==> src/rtl/argmax_classifier_if.sv <==
// Result/score port bundle for argmax_classifier; the DUT uses the slave modport.
// Threshold signals exist only when ARGMAX_THRESHOLD_EN is defined.
interface argmax_classifier_if #(
  parameter int DATA_WIDTH  = 32,
  parameter int NUM_CLASSES = 2,
  parameter int DROP_WIDTH  = 8
);
  localparam int IDX_WIDTH = (NUM_CLASSES > 1) ? $clog2(NUM_CLASSES) : 1;

  logic                         scores_ready;
  logic signed [DATA_WIDTH-1:0] scores [NUM_CLASSES];
  logic                         result_valid;
  logic                         result_ready;
  logic [IDX_WIDTH-1:0]         class_index;
  logic signed [DATA_WIDTH-1:0] max_score;
  logic                         busy;
  logic [DROP_WIDTH-1:0]        drop_count;

`ifdef ARGMAX_THRESHOLD_EN
  logic signed [DATA_WIDTH-1:0] threshold;
  logic                         below_threshold;

  modport slave (
    input  scores_ready, scores, result_ready, threshold,
    output result_valid, class_index, max_score, busy, drop_count, below_threshold
  );
  modport master (
    output scores_ready, scores, result_ready, threshold,
    input  result_valid, class_index, max_score, busy, drop_count, below_threshold
  );
`else
  modport slave (
    input  scores_ready, scores, result_ready,
    output result_valid, class_index, max_score, busy, drop_count
  );
  modport master (
    output scores_ready, scores, result_ready,
    input  result_valid, class_index, max_score, busy, drop_count
  );
`endif
endinterface

==> src/rtl/argmax_classifier.sv <==
// Serial argmax over one captured score vector, one signed compare per cycle.
// Define ARGMAX_THRESHOLD_EN to add the below_threshold confidence flag.
module argmax_classifier #(
  parameter int DATA_WIDTH  = 32,
  parameter int NUM_CLASSES = 2,
  parameter int DROP_WIDTH  = 8
) (
  input  logic               clock,
  input  logic               reset,
  argmax_classifier_if.slave io
);
  localparam int IDX_WIDTH = (NUM_CLASSES > 1) ? $clog2(NUM_CLASSES) : 1;
  localparam logic [IDX_WIDTH-1:0] FIRST_IDX = IDX_WIDTH'((NUM_CLASSES > 1) ? 1 : 0);
  localparam logic [IDX_WIDTH-1:0] LAST_IDX  = IDX_WIDTH'(NUM_CLASSES - 1);

  typedef enum logic [1:0] {IDLE, SCAN, DONE} state_t;

  state_t                       state_q;
  logic signed [DATA_WIDTH-1:0] buf_q [NUM_CLASSES];
  logic signed [DATA_WIDTH-1:0] best_q;
  logic [IDX_WIDTH-1:0]         best_idx_q;
  logic [IDX_WIDTH-1:0]         idx_q;
  logic                         result_valid_q;
  logic                         busy_q;
  logic [DROP_WIDTH-1:0]        drop_q;

  logic                         accept;
  logic                         drop;
  logic                         gt;
  logic signed [DATA_WIDTH-1:0] cand;
  logic signed [DATA_WIDTH-1:0] best_d;
  logic [IDX_WIDTH-1:0]         best_idx_d;
  logic [DROP_WIDTH-1:0]        drop_d;

`ifdef ARGMAX_THRESHOLD_EN
  logic signed [DATA_WIDTH-1:0] thr_q;
  logic                         below_q;
`endif

  function automatic logic [DROP_WIDTH-1:0] sat_inc(input logic [DROP_WIDTH-1:0] v);
    return (&v) ? v : v + 1'b1;
  endfunction

  // A single-entry buffer has nothing to walk, so avoid an out-of-range select.
  if (NUM_CLASSES > 1) begin : g_multi
    assign cand = buf_q[idx_q];
  end else begin : g_single
    assign cand = buf_q[0];
  end

  always_comb begin
    accept     = io.scores_ready &&
                 ((state_q == IDLE) || ((state_q == DONE) && io.result_ready));
    drop       = io.scores_ready && !accept;
    drop_d     = drop ? sat_inc(drop_q) : drop_q;
    gt         = cand > best_q;
    best_d     = gt ? cand : best_q;
    best_idx_d = gt ? idx_q : best_idx_q;
  end

  // Capture stage: score buffer (and threshold) carry no reset.
  always_ff @(posedge clock) begin
    if (accept) begin
      buf_q <= io.scores;
`ifdef ARGMAX_THRESHOLD_EN
      thr_q <= io.threshold;
`endif
    end
  end

  // Control FSM with registered result outputs.
  always_ff @(posedge clock) begin
    if (reset) begin
      state_q        <= IDLE;
      result_valid_q <= 1'b0;
      busy_q         <= 1'b0;
      best_q         <= '0;
      best_idx_q     <= '0;
      idx_q          <= '0;
      drop_q         <= '0;
`ifdef ARGMAX_THRESHOLD_EN
      below_q        <= 1'b0;
`endif
    end else begin
      drop_q <= drop_d;
      if (accept) begin
        best_q     <= io.scores[0];
        best_idx_q <= '0;
        idx_q      <= FIRST_IDX;
        busy_q     <= 1'b1;
        if (NUM_CLASSES == 1) begin
          state_q        <= DONE;
          result_valid_q <= 1'b1;
`ifdef ARGMAX_THRESHOLD_EN
          below_q        <= io.scores[0] < io.threshold;
`endif
        end else begin
          state_q        <= SCAN;
          result_valid_q <= 1'b0;
        end
      end else begin
        case (state_q)
          SCAN: begin
            best_q     <= best_d;
            best_idx_q <= best_idx_d;
            idx_q      <= idx_q + 1'b1;
            if (idx_q == LAST_IDX) begin
              state_q        <= DONE;
              result_valid_q <= 1'b1;
`ifdef ARGMAX_THRESHOLD_EN
              below_q        <= best_d < thr_q;
`endif
            end
          end
          DONE: begin
            if (io.result_ready) begin
              state_q        <= IDLE;
              result_valid_q <= 1'b0;
              busy_q         <= 1'b0;
            end
          end
          default: ;
        endcase
      end
    end
  end

  assign io.result_valid = result_valid_q;
  assign io.class_index  = best_idx_q;
  assign io.max_score    = best_q;
  assign io.busy         = busy_q;
  assign io.drop_count   = drop_q;
`ifdef ARGMAX_THRESHOLD_EN
  assign io.below_threshold = below_q;
`endif

endmodule
==> src/flat_wrapper.sv <==
// flat-port wrapper written by rule: the top's interface ports become plain ports
module argmax_classifier_flat 
#(
  parameter int DATA_WIDTH  = 32,
  parameter int NUM_CLASSES = 2,
  parameter int DROP_WIDTH  = 8
)
  (clock, reset, io_scores_ready, io_scores, io_result_ready, io_result_valid, io_class_index, io_max_score, io_busy, io_drop_count);
  argmax_classifier_if #(.DATA_WIDTH(DATA_WIDTH), .NUM_CLASSES(NUM_CLASSES), .DROP_WIDTH(DROP_WIDTH)) io_i ();
  input  logic clock;
  input  logic reset;
  input wire logic [$bits(io_i.scores_ready)-1:0] io_scores_ready;
  input wire logic [$bits(io_i.scores)-1:0] io_scores;
  input wire logic [$bits(io_i.result_ready)-1:0] io_result_ready;
  output wire logic [$bits(io_i.result_valid)-1:0] io_result_valid;
  output wire logic [$bits(io_i.class_index)-1:0] io_class_index;
  output wire logic [$bits(io_i.max_score)-1:0] io_max_score;
  output wire logic [$bits(io_i.busy)-1:0] io_busy;
  output wire logic [$bits(io_i.drop_count)-1:0] io_drop_count;
  assign io_i.scores_ready = io_scores_ready;
  assign io_i.scores = {>>{io_scores}};
  assign io_i.result_ready = io_result_ready;
  assign io_result_valid = io_i.result_valid;
  assign io_class_index = io_i.class_index;
  assign io_max_score = io_i.max_score;
  assign io_busy = io_i.busy;
  assign io_drop_count = io_i.drop_count;
  argmax_classifier #(.DATA_WIDTH(DATA_WIDTH), .NUM_CLASSES(NUM_CLASSES), .DROP_WIDTH(DROP_WIDTH)) u_core (.clock(clock), .reset(reset), .io(io_i));
endmodule
==> config.mk <==
export PLATFORM = asap7
export DESIGN_NAME = argmax_classifier_flat
export DESIGN_NICKNAME = d
export VERILOG_FILES = /design/src/rtl/argmax_classifier_if.sv /design/src/rtl/argmax_classifier.sv /design/src/flat_wrapper.sv
export SDC_FILE = /design/constraint.sdc
export NUM_CORES = 1
export LEC_CHECK = 0
export ABC_AREA = 1
export BUFFER_PORTS_ARGS = -buffer_cell BUFx2_ASAP7_75t_R
export CELL_PAD_IN_SITES_DETAIL_PLACEMENT = 2
export CELL_PAD_IN_SITES_GLOBAL_PLACEMENT = 2
export CORE_UTILIZATION = 37
export CORNER = TC
export DETAILED_ROUTE_END_ITERATION = 10
export PLACE_DENSITY_LB_ADDON = 0.1
export SLEW_MARGIN = 30
export SYNTH_ARGS = -nofsm -noshare
export SYNTH_HDL_FRONTEND = slang
export SYNTH_SLANG_ARGS = --single-unit
==> constraint.sdc <==
# times in ps, capacitances in fF
create_clock -name clock -period 545 [get_ports clock]
set_clock_uncertainty 5 [all_clocks]
set_input_delay 27.25 -clock clock [delete_from_list [all_inputs] [get_ports clock]]
set_output_delay 27.25 -clock clock [all_outputs]
set_load 0.5 [all_outputs]
==> results.md, run 1 <==
- Slowest CP cell: DFFHQNx3
- Ys Warns: 1
- Final setup vio count: 0
- Worst slew margin: 42.8%
- WP buf/inv: 2
- Simple-gate portion of the synthesized area: 32.3%
- Area Growth Syn to Fin: 19.2%
- Synth Net Count: 1011
- Die Wd: 19.1 um
- Cells after Synth: 943
- Worst Tran Pin Value: 183 ps
- Maxcap violations: 0
- Drt drc: 0
- Avg Cell Area, Syn: 0.115 um^2
- Synthesized area: 109 um^2
- Clock Latency Late Sink: 73 ps
- R2R setup slack: 59 ps
- Static Leak: 0.102 uW
- Worst r2r dst: u_core.io.max_score[11]
- Cell family with most CP delay: simple AND/OR/NAND/NOR gates
- Io pins: 111
- Power Density: 6330 nW/um^2
- Clock Path Buffers: 2
- Hold Crit Class: primary input to flop
- Setup ws final: 59.2 ps
- DRT Wirelength: 2650 um
- Status: completed
- Pin count of the biggest net entering global routing: 74
- Kind of critical path: flop to flop
- Crit path depth: 14
- Ant. Diodes: 0
- Drt wl/cell: 2.05 um
- CP endpoint kind: flop
- GR Util All Layers: 9.03%
- Core Footprint: 291 um^2
- Worst Path Required: 594 ps
- M4 wire length: 117 um
- Drt first pass iters: 4
- VDD IR max: 0.00148 V
- Vias in the first global route: 8619
- DR WL M3: 1360 um
- Number of synthesized register bits: 109
- XOR/XNOR Fraction of Synth Area: 2.95%
- Compound-gate portion of the synthesized area: 25.1%
- NumNets Final: 1231
- Commonest non-fill, non-tap cells in the layout: BUFx2 (245), INVx1 (138), NOR2x1 (134), DFFHQNx1 (108), AOI21x1 (95)
- Number of DRC markers in iteration 0: 93
- Share of layout cells above drive strength 1: 30.6%
- Chip height: 19.1 um
- Layout Utilization: 44.6%
- Crit path from: u_core.idx_q
- Port buffer count: 110
- CTS Buf Count: 9
- Adder-cell area share of the yosys netlist: 0.121%
- Seq/Total Area, Yosys: 29.2%
- Routability congestion estimate: 0.546
- Arr. time, crit path: 535 ps
- Overflow after GRT: 0
- Resize count post-CTS: 0
- RSZ-0062 raised after global routing: no
- Largest family of logic cells by synthesized area: simple AND/OR/NAND/NOR gates
- Vias: 8318
- Die area: 367 um^2
- Critical path, cell by cell: BUFx10 -> AND2x2 -> OAI21x1 -> NAND2x1 -> NAND2x2 -> NOR2x1 -> NAND2x1 -> AOI21x1 -> OAI21x1 -> AOI21x1 -> OAI21x1 -> BUFx3 -> NAND3x1 -> AOI21x1
- CTS tree: done
- Commonest non-fill, non-tap cell in the layout: BUFx2
- Setup crit start kind: flop
- Worst-path clk slew: 38 ps
- RR Startpoint: u_core.idx_q
- Final Hold Viols: 0
- Number of routed nets with antenna violations: 0
- H-tree levels: 3
- Global-route wire length before repair: 4250 um
- Largest cells by area after synthesis: DFFHQNx1 (29%), NOR2x1 (11%), AOI21x1 (10%)
- Final Critical Period: 486 ps
- M2 WL: 1120 um
- Crit path capture: u_core.io.max_score[11]
- CTS Sinks: 109
- Final Max Tran Viols: 0
- Largest area contributor in the netlist: DFFHQNx1
- Worst Reg-to-Reg Cells: 14
- # rows: 63
- Root buf cell: BUFx4
- Yosys top cell area share: 29.2%
- Final worst-path cycle share: 89.1%
- Dpl ws: 82.6 ps
- Initial Util: 37.4%
- Crit path largest cell delay: 81 ps
- Detailed placement HPWL: 1800 um
- Vias per cell: 6.43
- Final TNS setup: 0 ps
- Peak Freq: 2.06 GHz
- Synth cell types: 28
- Crit path max fanout: 73
stage by stage:
step | instance area (um^2) | hold WS (ps) | power, uW | cells
global placement | 117 | 47.0 | 674 | 1142
global route | 130 | 0.0205 | 856 | 1294
finish | 130 | 4.67 | 821 | 1294
detailed placement | 117 | 47.4 | 677 | 1142
floorplan | 109 | 30.5 | 634 | 943
CTS | 129 | 0.206 | 827 | 1289
per-layer routing:
metal	part of all wire (%)	track usage (%)	up-vias
M2	42	19.7	4568
M5	2.3	1.94	0
M6	0	0	0
M1	-	-	3451
M3	51	19.8	231
M4	4.4	2.07	68
M7	0	0	-
cells by family after synthesis:
group | Yosys count
adders and majority gates | 1
buffers and inverters | 190
DFF | 109
xor gates and xnor gates | 20
AOI/OAI and AO/OA | 255
and+or+nand+nor | 368
worst reg2reg max path, stage delays in order (launching register included):
cell and delay [ps]:
DFFHQNx3 81, BUFx10 49, AND2x2 88, OAI21x1 16
NAND2x1 16, NAND2x2 21, NOR2x1 27, NAND2x1 23
AOI21x1 13, OAI21x1 15, AOI21x1 12, OAI21x1 18
BUFx3 49, NAND3x1 23, AOI21x1 15
layout make-up:
| cell class | instances | area [um^2] |
|---|---|---|
| fill | 2069 | 161 |
| multi-input combinational | 644 | 65.8 |
| sequential | 109 | 31.8 |
| timing repair buffer | 259 | 19.7 |
| inverter | 140 | 6.18 |
| tap | 126 | 3.67 |
| clock inverter | 6 | 1.53 |
| clock buffer | 10 | 1.04 |
worst min path at each step:
stage | startpoint | endpoint | slack [ps] | cells after the start
2_1_floorplan | io_scores[20] | u_core.buf_q[20] | 30 | 1
3_3_place_gp | io_scores[28] | u_core.buf_q[28] | 47 | 2
3_5_place_dp | io_scores[16] | u_core.buf_q[16] | 47 | 2
4_1_cts | io_scores[52] | u_core.buf_q[52] | 0.2 | 4
5_1_grt | io_scores[45] | u_core.buf_q[45] | 0.02 | 4
6_report | io_scores[45] | u_core.buf_q[45] | 5 | 4
synth_stat cells:
master,n
OR2x2,1
NOR2x2,1
XOR2x2,20
BUFx4f,1
AOI21x1,95
OA21x2,21
INVx3,1
MAJx2,1
NOR2x1,134
INVx1,139
OR4x1,1
OR3x1,4
AND2x2,29
NAND3x1,34
BUFx6f,10
BUFx3,4
BUFx12f,3
AO21x1,72
AOI22x1,1
AND4x1,1
BUFx2,32
NAND2x2,4
OA211x2,2
NAND2x1,91
DFFHQNx1,109
OAI21x1,64
NOR3x1,2
AND3x1,66
power breakdown:
part           switching [uW]  internal [uW]  total [uW]
sequential               24.9            279         304
clock                    95.8           42.5         138
combinational             223            156         379
total                     344            477         821
repair_timing:
action,4_1_cts,5_1_grt
hold buffers,131,4
endpoints found under the hold margin,103,4
setup buffers,0,0
state kept, by name, indices dropped and copies added (netlist names):
| register | cells |
|---|---|
| u_core.buf_q | 64 |
| u_core.io.max_score | 32 |
| u_core.io.drop_count | 8 |
| u_core.state_q | 2 |
| u_core.idx_q | 1 |
| u_core.io.busy | 1 |
| u_core.io.class_index | 1 |
Power figures use the tool's default switching activity.
==> run 2, diff against run 1 <==
Settings changed: MAX_ROUTING_LAYER from default to M5.
==> results.md, run 2 (synthesis gave the netlist of run 1 again) <==
- Status: completed
- Ant. Diodes: 0
- Port buffer count: 110
- Global-route wire length before repair: 4290 um
- Final Hold Viols: 0
- Setup crit start kind: flop
- Worst-path clk slew: 41 ps
- Final TNS setup: 0 ps
- H-tree levels: 3
- Overflow after GRT: 0
- NumNets Final: 1229
- Die Wd: 19.1 um
- Placed instance count: 1141
- GR Util All Layers: 11.9%
- Die area: 367 um^2
- CTS tree: done
- Drt wl/cell: 2.06 um
- Chip height: 19.1 um
- Io pins: 111
- Top sig layer: M5
- Crit path max fanout: 73
- Final setup vio count: 0
- Peak Freq: 2.04 GHz
- Clock Path Buffers: 2
- Power Density: 6380 nW/um^2
- Commonest non-fill, non-tap cells in the layout: BUFx2 (245), INVx1 (138), NOR2x1 (134), DFFHQNx1 (108), AOI21x1 (95)
- Arr. time, crit path: 540 ps
- Number of DRC markers in iteration 0: 114
- Placed cell areas: 117 um^2
- FILL cells: 2073
- Clock Latency Late Sink: 74 ps
- Worst Path Required: 595 ps
- Setup bufs post-CTS: 0
- Core Footprint: 291 um^2
- Largest Register: u_core.buf_q
- Detailed placement HPWL: 1790 um
- Multi-input logic area: 65.8 um^2
- Maxcap violations: 0
- Static Leak: 0.101 uW
- Root buf cell: BUFx4
- Vias: 8236
- Vias in the first global route: 8665
- Drt first pass iters: 3
- Share of layout cells above drive strength 1: 30.4%
- Design area: 130 um^2
- DR WL M3: 1350 um
- Final Max Tran Viols: 0
- Routability congestion estimate: 0.578
- Final Critical Period: 490 ps
- Final worst-path cycle share: 90.0%
- Worst slew margin: 44.8%
- CTS Buf Count: 9
- Register area: 31.8 um^2
- Vias per cell: 6.37
- Layout Utilization: 44.5%
- CP endpoint kind: flop
- Post-Layout Cell Count: 1292
- Kind of critical path: flop to flop
- Initial Util: 37.4%
- M2 WL: 1130 um
- Area Growth Syn to Fin: 19.0%
- Worst Tran Pin Value: 177 ps
- Hold Crit Class: primary input to flop
- M4 wire length: 110 um
- RSZ-0062 raised after global routing: no
- VDD IR max: 0.00165 V
- Number of routed nets with antenna violations: 0
- Max reg flops: 64
- # rows: 63
- DRT Wirelength: 2660 um
- Drt drc: 0
- CTS Sinks: 109
- Commonest non-fill, non-tap cell in the layout: BUFx2
- Pin count of the biggest net entering global routing: 74
==> run 2: layer usage <==
metal,track usage (%),vias up
M2,19.9,4522
M6,-,0
M7,-,-
M5,1.95,0
M3,20.1,201
M4,2.09,66
M1,-,3447
==> run 2: worst max-delay path: stages, from the launching register on <==
cell and delay, ps:
DFFHQNx3 82, BUFx10 49, NAND2x1 33, OAI21x1 28, XOR2x2 48, NOR2x1 22, AND2x2 26, NAND2x1 11
NOR2x1 14, OAI21x1 11, AOI21x1 12, OAI21x1 18, BUFx3 49, NAND3x1 18, AOI21x1 15
==> run 2: layout make-up <==
cell class	instances	area share [%]
Timing Repair Buffer	257	14.9
Clock inverter	7	1.41
Clock buffer	9	0.709
Multi-Input combinational cell	644	50.8
Tap cell	126	2.84
Sequential cell	109	24.6
Inverter	140	4.77
==> run 2: final timing paths <==
| kind | start | endpoint | slack [ps] | depth (start not counted) |
|---|---|---|---|---|
| worst max-delay path | u_core.idx_q | u_core.io.max_score[11] | 55 | 14 |
| worst min-delay path | io_scores[39] | u_core.buf_q[39] | 3 | 4 |
| worst max register to register | u_core.idx_q | u_core.io.max_score[11] | 55 | 14 |
| worst min register to register | u_core.io.drop_count[0] | u_core.io.drop_count[0] | 57 | 1 |
==> run 2: what timing repair did <==
action	4_1_cts	5_1_grt
gates resized for setup	0	0
hold buffers	134	1
hold endpoints to repair	103	1
==> run 2: through the flow <==
stage / power [uW] / hold WS, ps / worst slack (ps)
final: 826 / 2.98 / 54.6
after global routing: 861 / 0.923 / 38.0
after global placement: 674 / 47.1 / 82.6
after detailed placement: 676 / 47.5 / 78.5
after floorplan: 634 / 30.5 / 143
after CTS: 834 / 0.515 / 65.9
==> run 2: report_power, final <==
group          internal (uW)  total [uW]  leakage [uW]  switching [uW]
registers                279         304        0.0249            24.9
logic                    154         377        0.0739             223
clock network           42.7         145       0.00242             102
total                    476         826         0.101             350
==> run 3, diff against run 2 <==
Settings changed: CORE_MARGIN from default to 2, MAX_ROUTING_LAYER M5 to default.
==> results.md, run 3 (synthesis gave the netlist of run 1 again) <==
- Maxcap violations: 0
- Root buf cell: BUFx4
- Worst hold path depth: 4
- Area Growth Syn to Fin: 18.7%
- Arr. time, crit path: 570 ps
- Worst slew margin: 38.0%
- Number of routed nets with antenna violations: 0
- Routability congestion estimate: 0.540
- Cell mode on critical path: AOI21x1
- GR Util All Layers: 7.60%
- Port buffer count: 110
- Die area: 447 um^2
- # rows: 62
- Final Max Tran Viols: 0
- DRT Wirelength: 2790 um
- CP endpoint kind: flop
- Crit path max fanout: 43
- Worst r2r dst: u_core.io.max_score[30]
- Detailed placement HPWL: 1950 um
- Io pins: 111
- Ant. Diodes: 0
- Clock Path Buffers: 2
- Worst-path clk slew: 35 ps
- Number of DRC markers in iteration 0: 122
- Worst Reg-to-Reg Cells: 15
- Drt drc: 0
- Hold slack: 3.00 ps
- Vias per cell: 6.39
- Drt first pass iters: 4
- Final setup vio count: 0
- Commonest non-fill, non-tap cell in the layout: BUFx2
- Die Wd: 21.1 um
- Final worst-path cycle share: 95.5%
- VDD IR max: 0.00143 V
- R2R setup slack: 24 ps
- Hold Crit Class: primary input to flop
- Layout Utilization: 45.2%
- Kind of critical path: flop to flop
- Pin count of the biggest net entering global routing: 74
- Final Hold Viols: 0
- RSZ-0062 raised after global routing: no
- Hold Path Origin: io_scores[7]
- Sink of the worst hold path: u_core.buf_q[7]
- Largest Register: u_core.buf_q
- Global-route wire length before repair: 4450 um
- Drt wl/cell: 2.17 um
- Worst Path Required: 594 ps
- Vias: 8212
- Clock Latency Late Sink: 72 ps
- Final Critical Period: 521 ps
- Worst Tran Pin Value: 198 ps
- Power Density: 6460 nW/um^2
- Setup crit start kind: flop
- Vias in the first global route: 8499
- Critical path, cell by cell: BUFx6f -> BUFx24 -> NAND2x1 -> OAI21x1 -> XOR2x2 -> NOR2x1 -> NAND2x1 -> NOR3x1 -> AND2x2 -> AOI21x1 -> INVx1 -> AOI21x1 -> BUFx4f -> AOI21x1 -> AOI21x1
- Chip height: 21.1 um
- CTS Buf Count: 9
- Crit path largest cell delay: 80 ps
- NumNets Final: 1225
- Overflow after GRT: 0
- CTS tree: done
- RR Startpoint: u_core.idx_q
- Max reg flops: 64
- Status: completed
- Share of layout cells above drive strength 1: 30.2%
- H-tree levels: 3
- Setup bufs post-CTS: 0
- Peak Freq: 1.92 GHz
- Final TNS setup: 0 ps
- Initial Util: 38.1%
- Commonest non-fill, non-tap cells in the layout: BUFx2 (240), INVx1 (138), NOR2x1 (134), DFFHQNx1 (108), AOI21x1 (95)
- Slowest CP cell: DFFHQNx3
- CTS Sinks: 109
- Static Leak: 0.102 uW
- Core Footprint: 286 um^2
run 3: area by class of cell:
cell class | instances | area [um^2]
fill | 2027 | 156
multi-input combinational | 644 | 65.8
sequential | 109 | 31.8
timing repair buffer | 253 | 19.3
inverter | 140 | 6.18
tap | 124 | 3.62
clock buffer | 11 | 1.43
clock inverter | 5 | 1.02
run 3: worst max-delay path: cells and delay by family, from the launching register on:
family                 cells  cell delay [ps]
AND/OR/NAND/NOR            5               96
AO/OA/AOI/OAI              5               96
flip-flops                 1               80
buffers and inverters      4              141
XOR/XNOR                   1               45
run 3: stage by stage:
stage	power, uW	area [um^2]	setup slack, ps	std cells
2_1_floorplan	634	109	143	943
3_3_place_gp	675	117	67.4	1140
3_5_place_dp	677	117	62.9	1140
4_1_cts	839	128	54.9	1280
5_1_grt	869	129	3.74	1286
6_report	834	129	24.3	1286
run 3: layer usage:
| metal | share of wire (%) | wire [um] | GRT usage (%) | up-vias |
|---|---|---|---|---|
| M1 | - | - | - | 3439 |
| M6 | 0 | 0 | 0 | 0 |
| M4 | 5.3 | 149 | 2.36 | 75 |
| M2 | 42 | 1160 | 16.4 | 4477 |
| M5 | 3.3 | 93 | 2.12 | 0 |
| M3 | 50 | 1390 | 15.8 | 221 |
| M7 | 0 | 0 | 0 | - |
run 3: report_power, final:
part	internal [uW]	total, uW	switching, uW
sequential	279	304	24.7
combinational	156	379	224
clock	57.3	151	93.4
run 3: worst max path at each step:
stage | slack, ps | end | cells past startpoint | from
after floorplan | 143 | u_core.io.max_score[2] | 15 | u_core.idx_q
after global routing | 4 | u_core.io.max_score[11] | 15 | u_core.idx_q
after CTS | 55 | u_core.io.max_score[28] | 14 | u_core.idx_q
final | 24 | u_core.io.max_score[30] | 15 | u_core.idx_q
after detailed placement | 63 | u_core.io.max_score[23] | 14 | u_core.idx_q
after global placement | 67 | u_core.io.max_score[25] | 14 | u_core.idx_q
run 3: repair_timing:
item	in CTS	in global routing
resized for setup	0	2
endpoints found under the setup margin	0	12
hold endpoints to repair	103	6
hold buffers	124	5
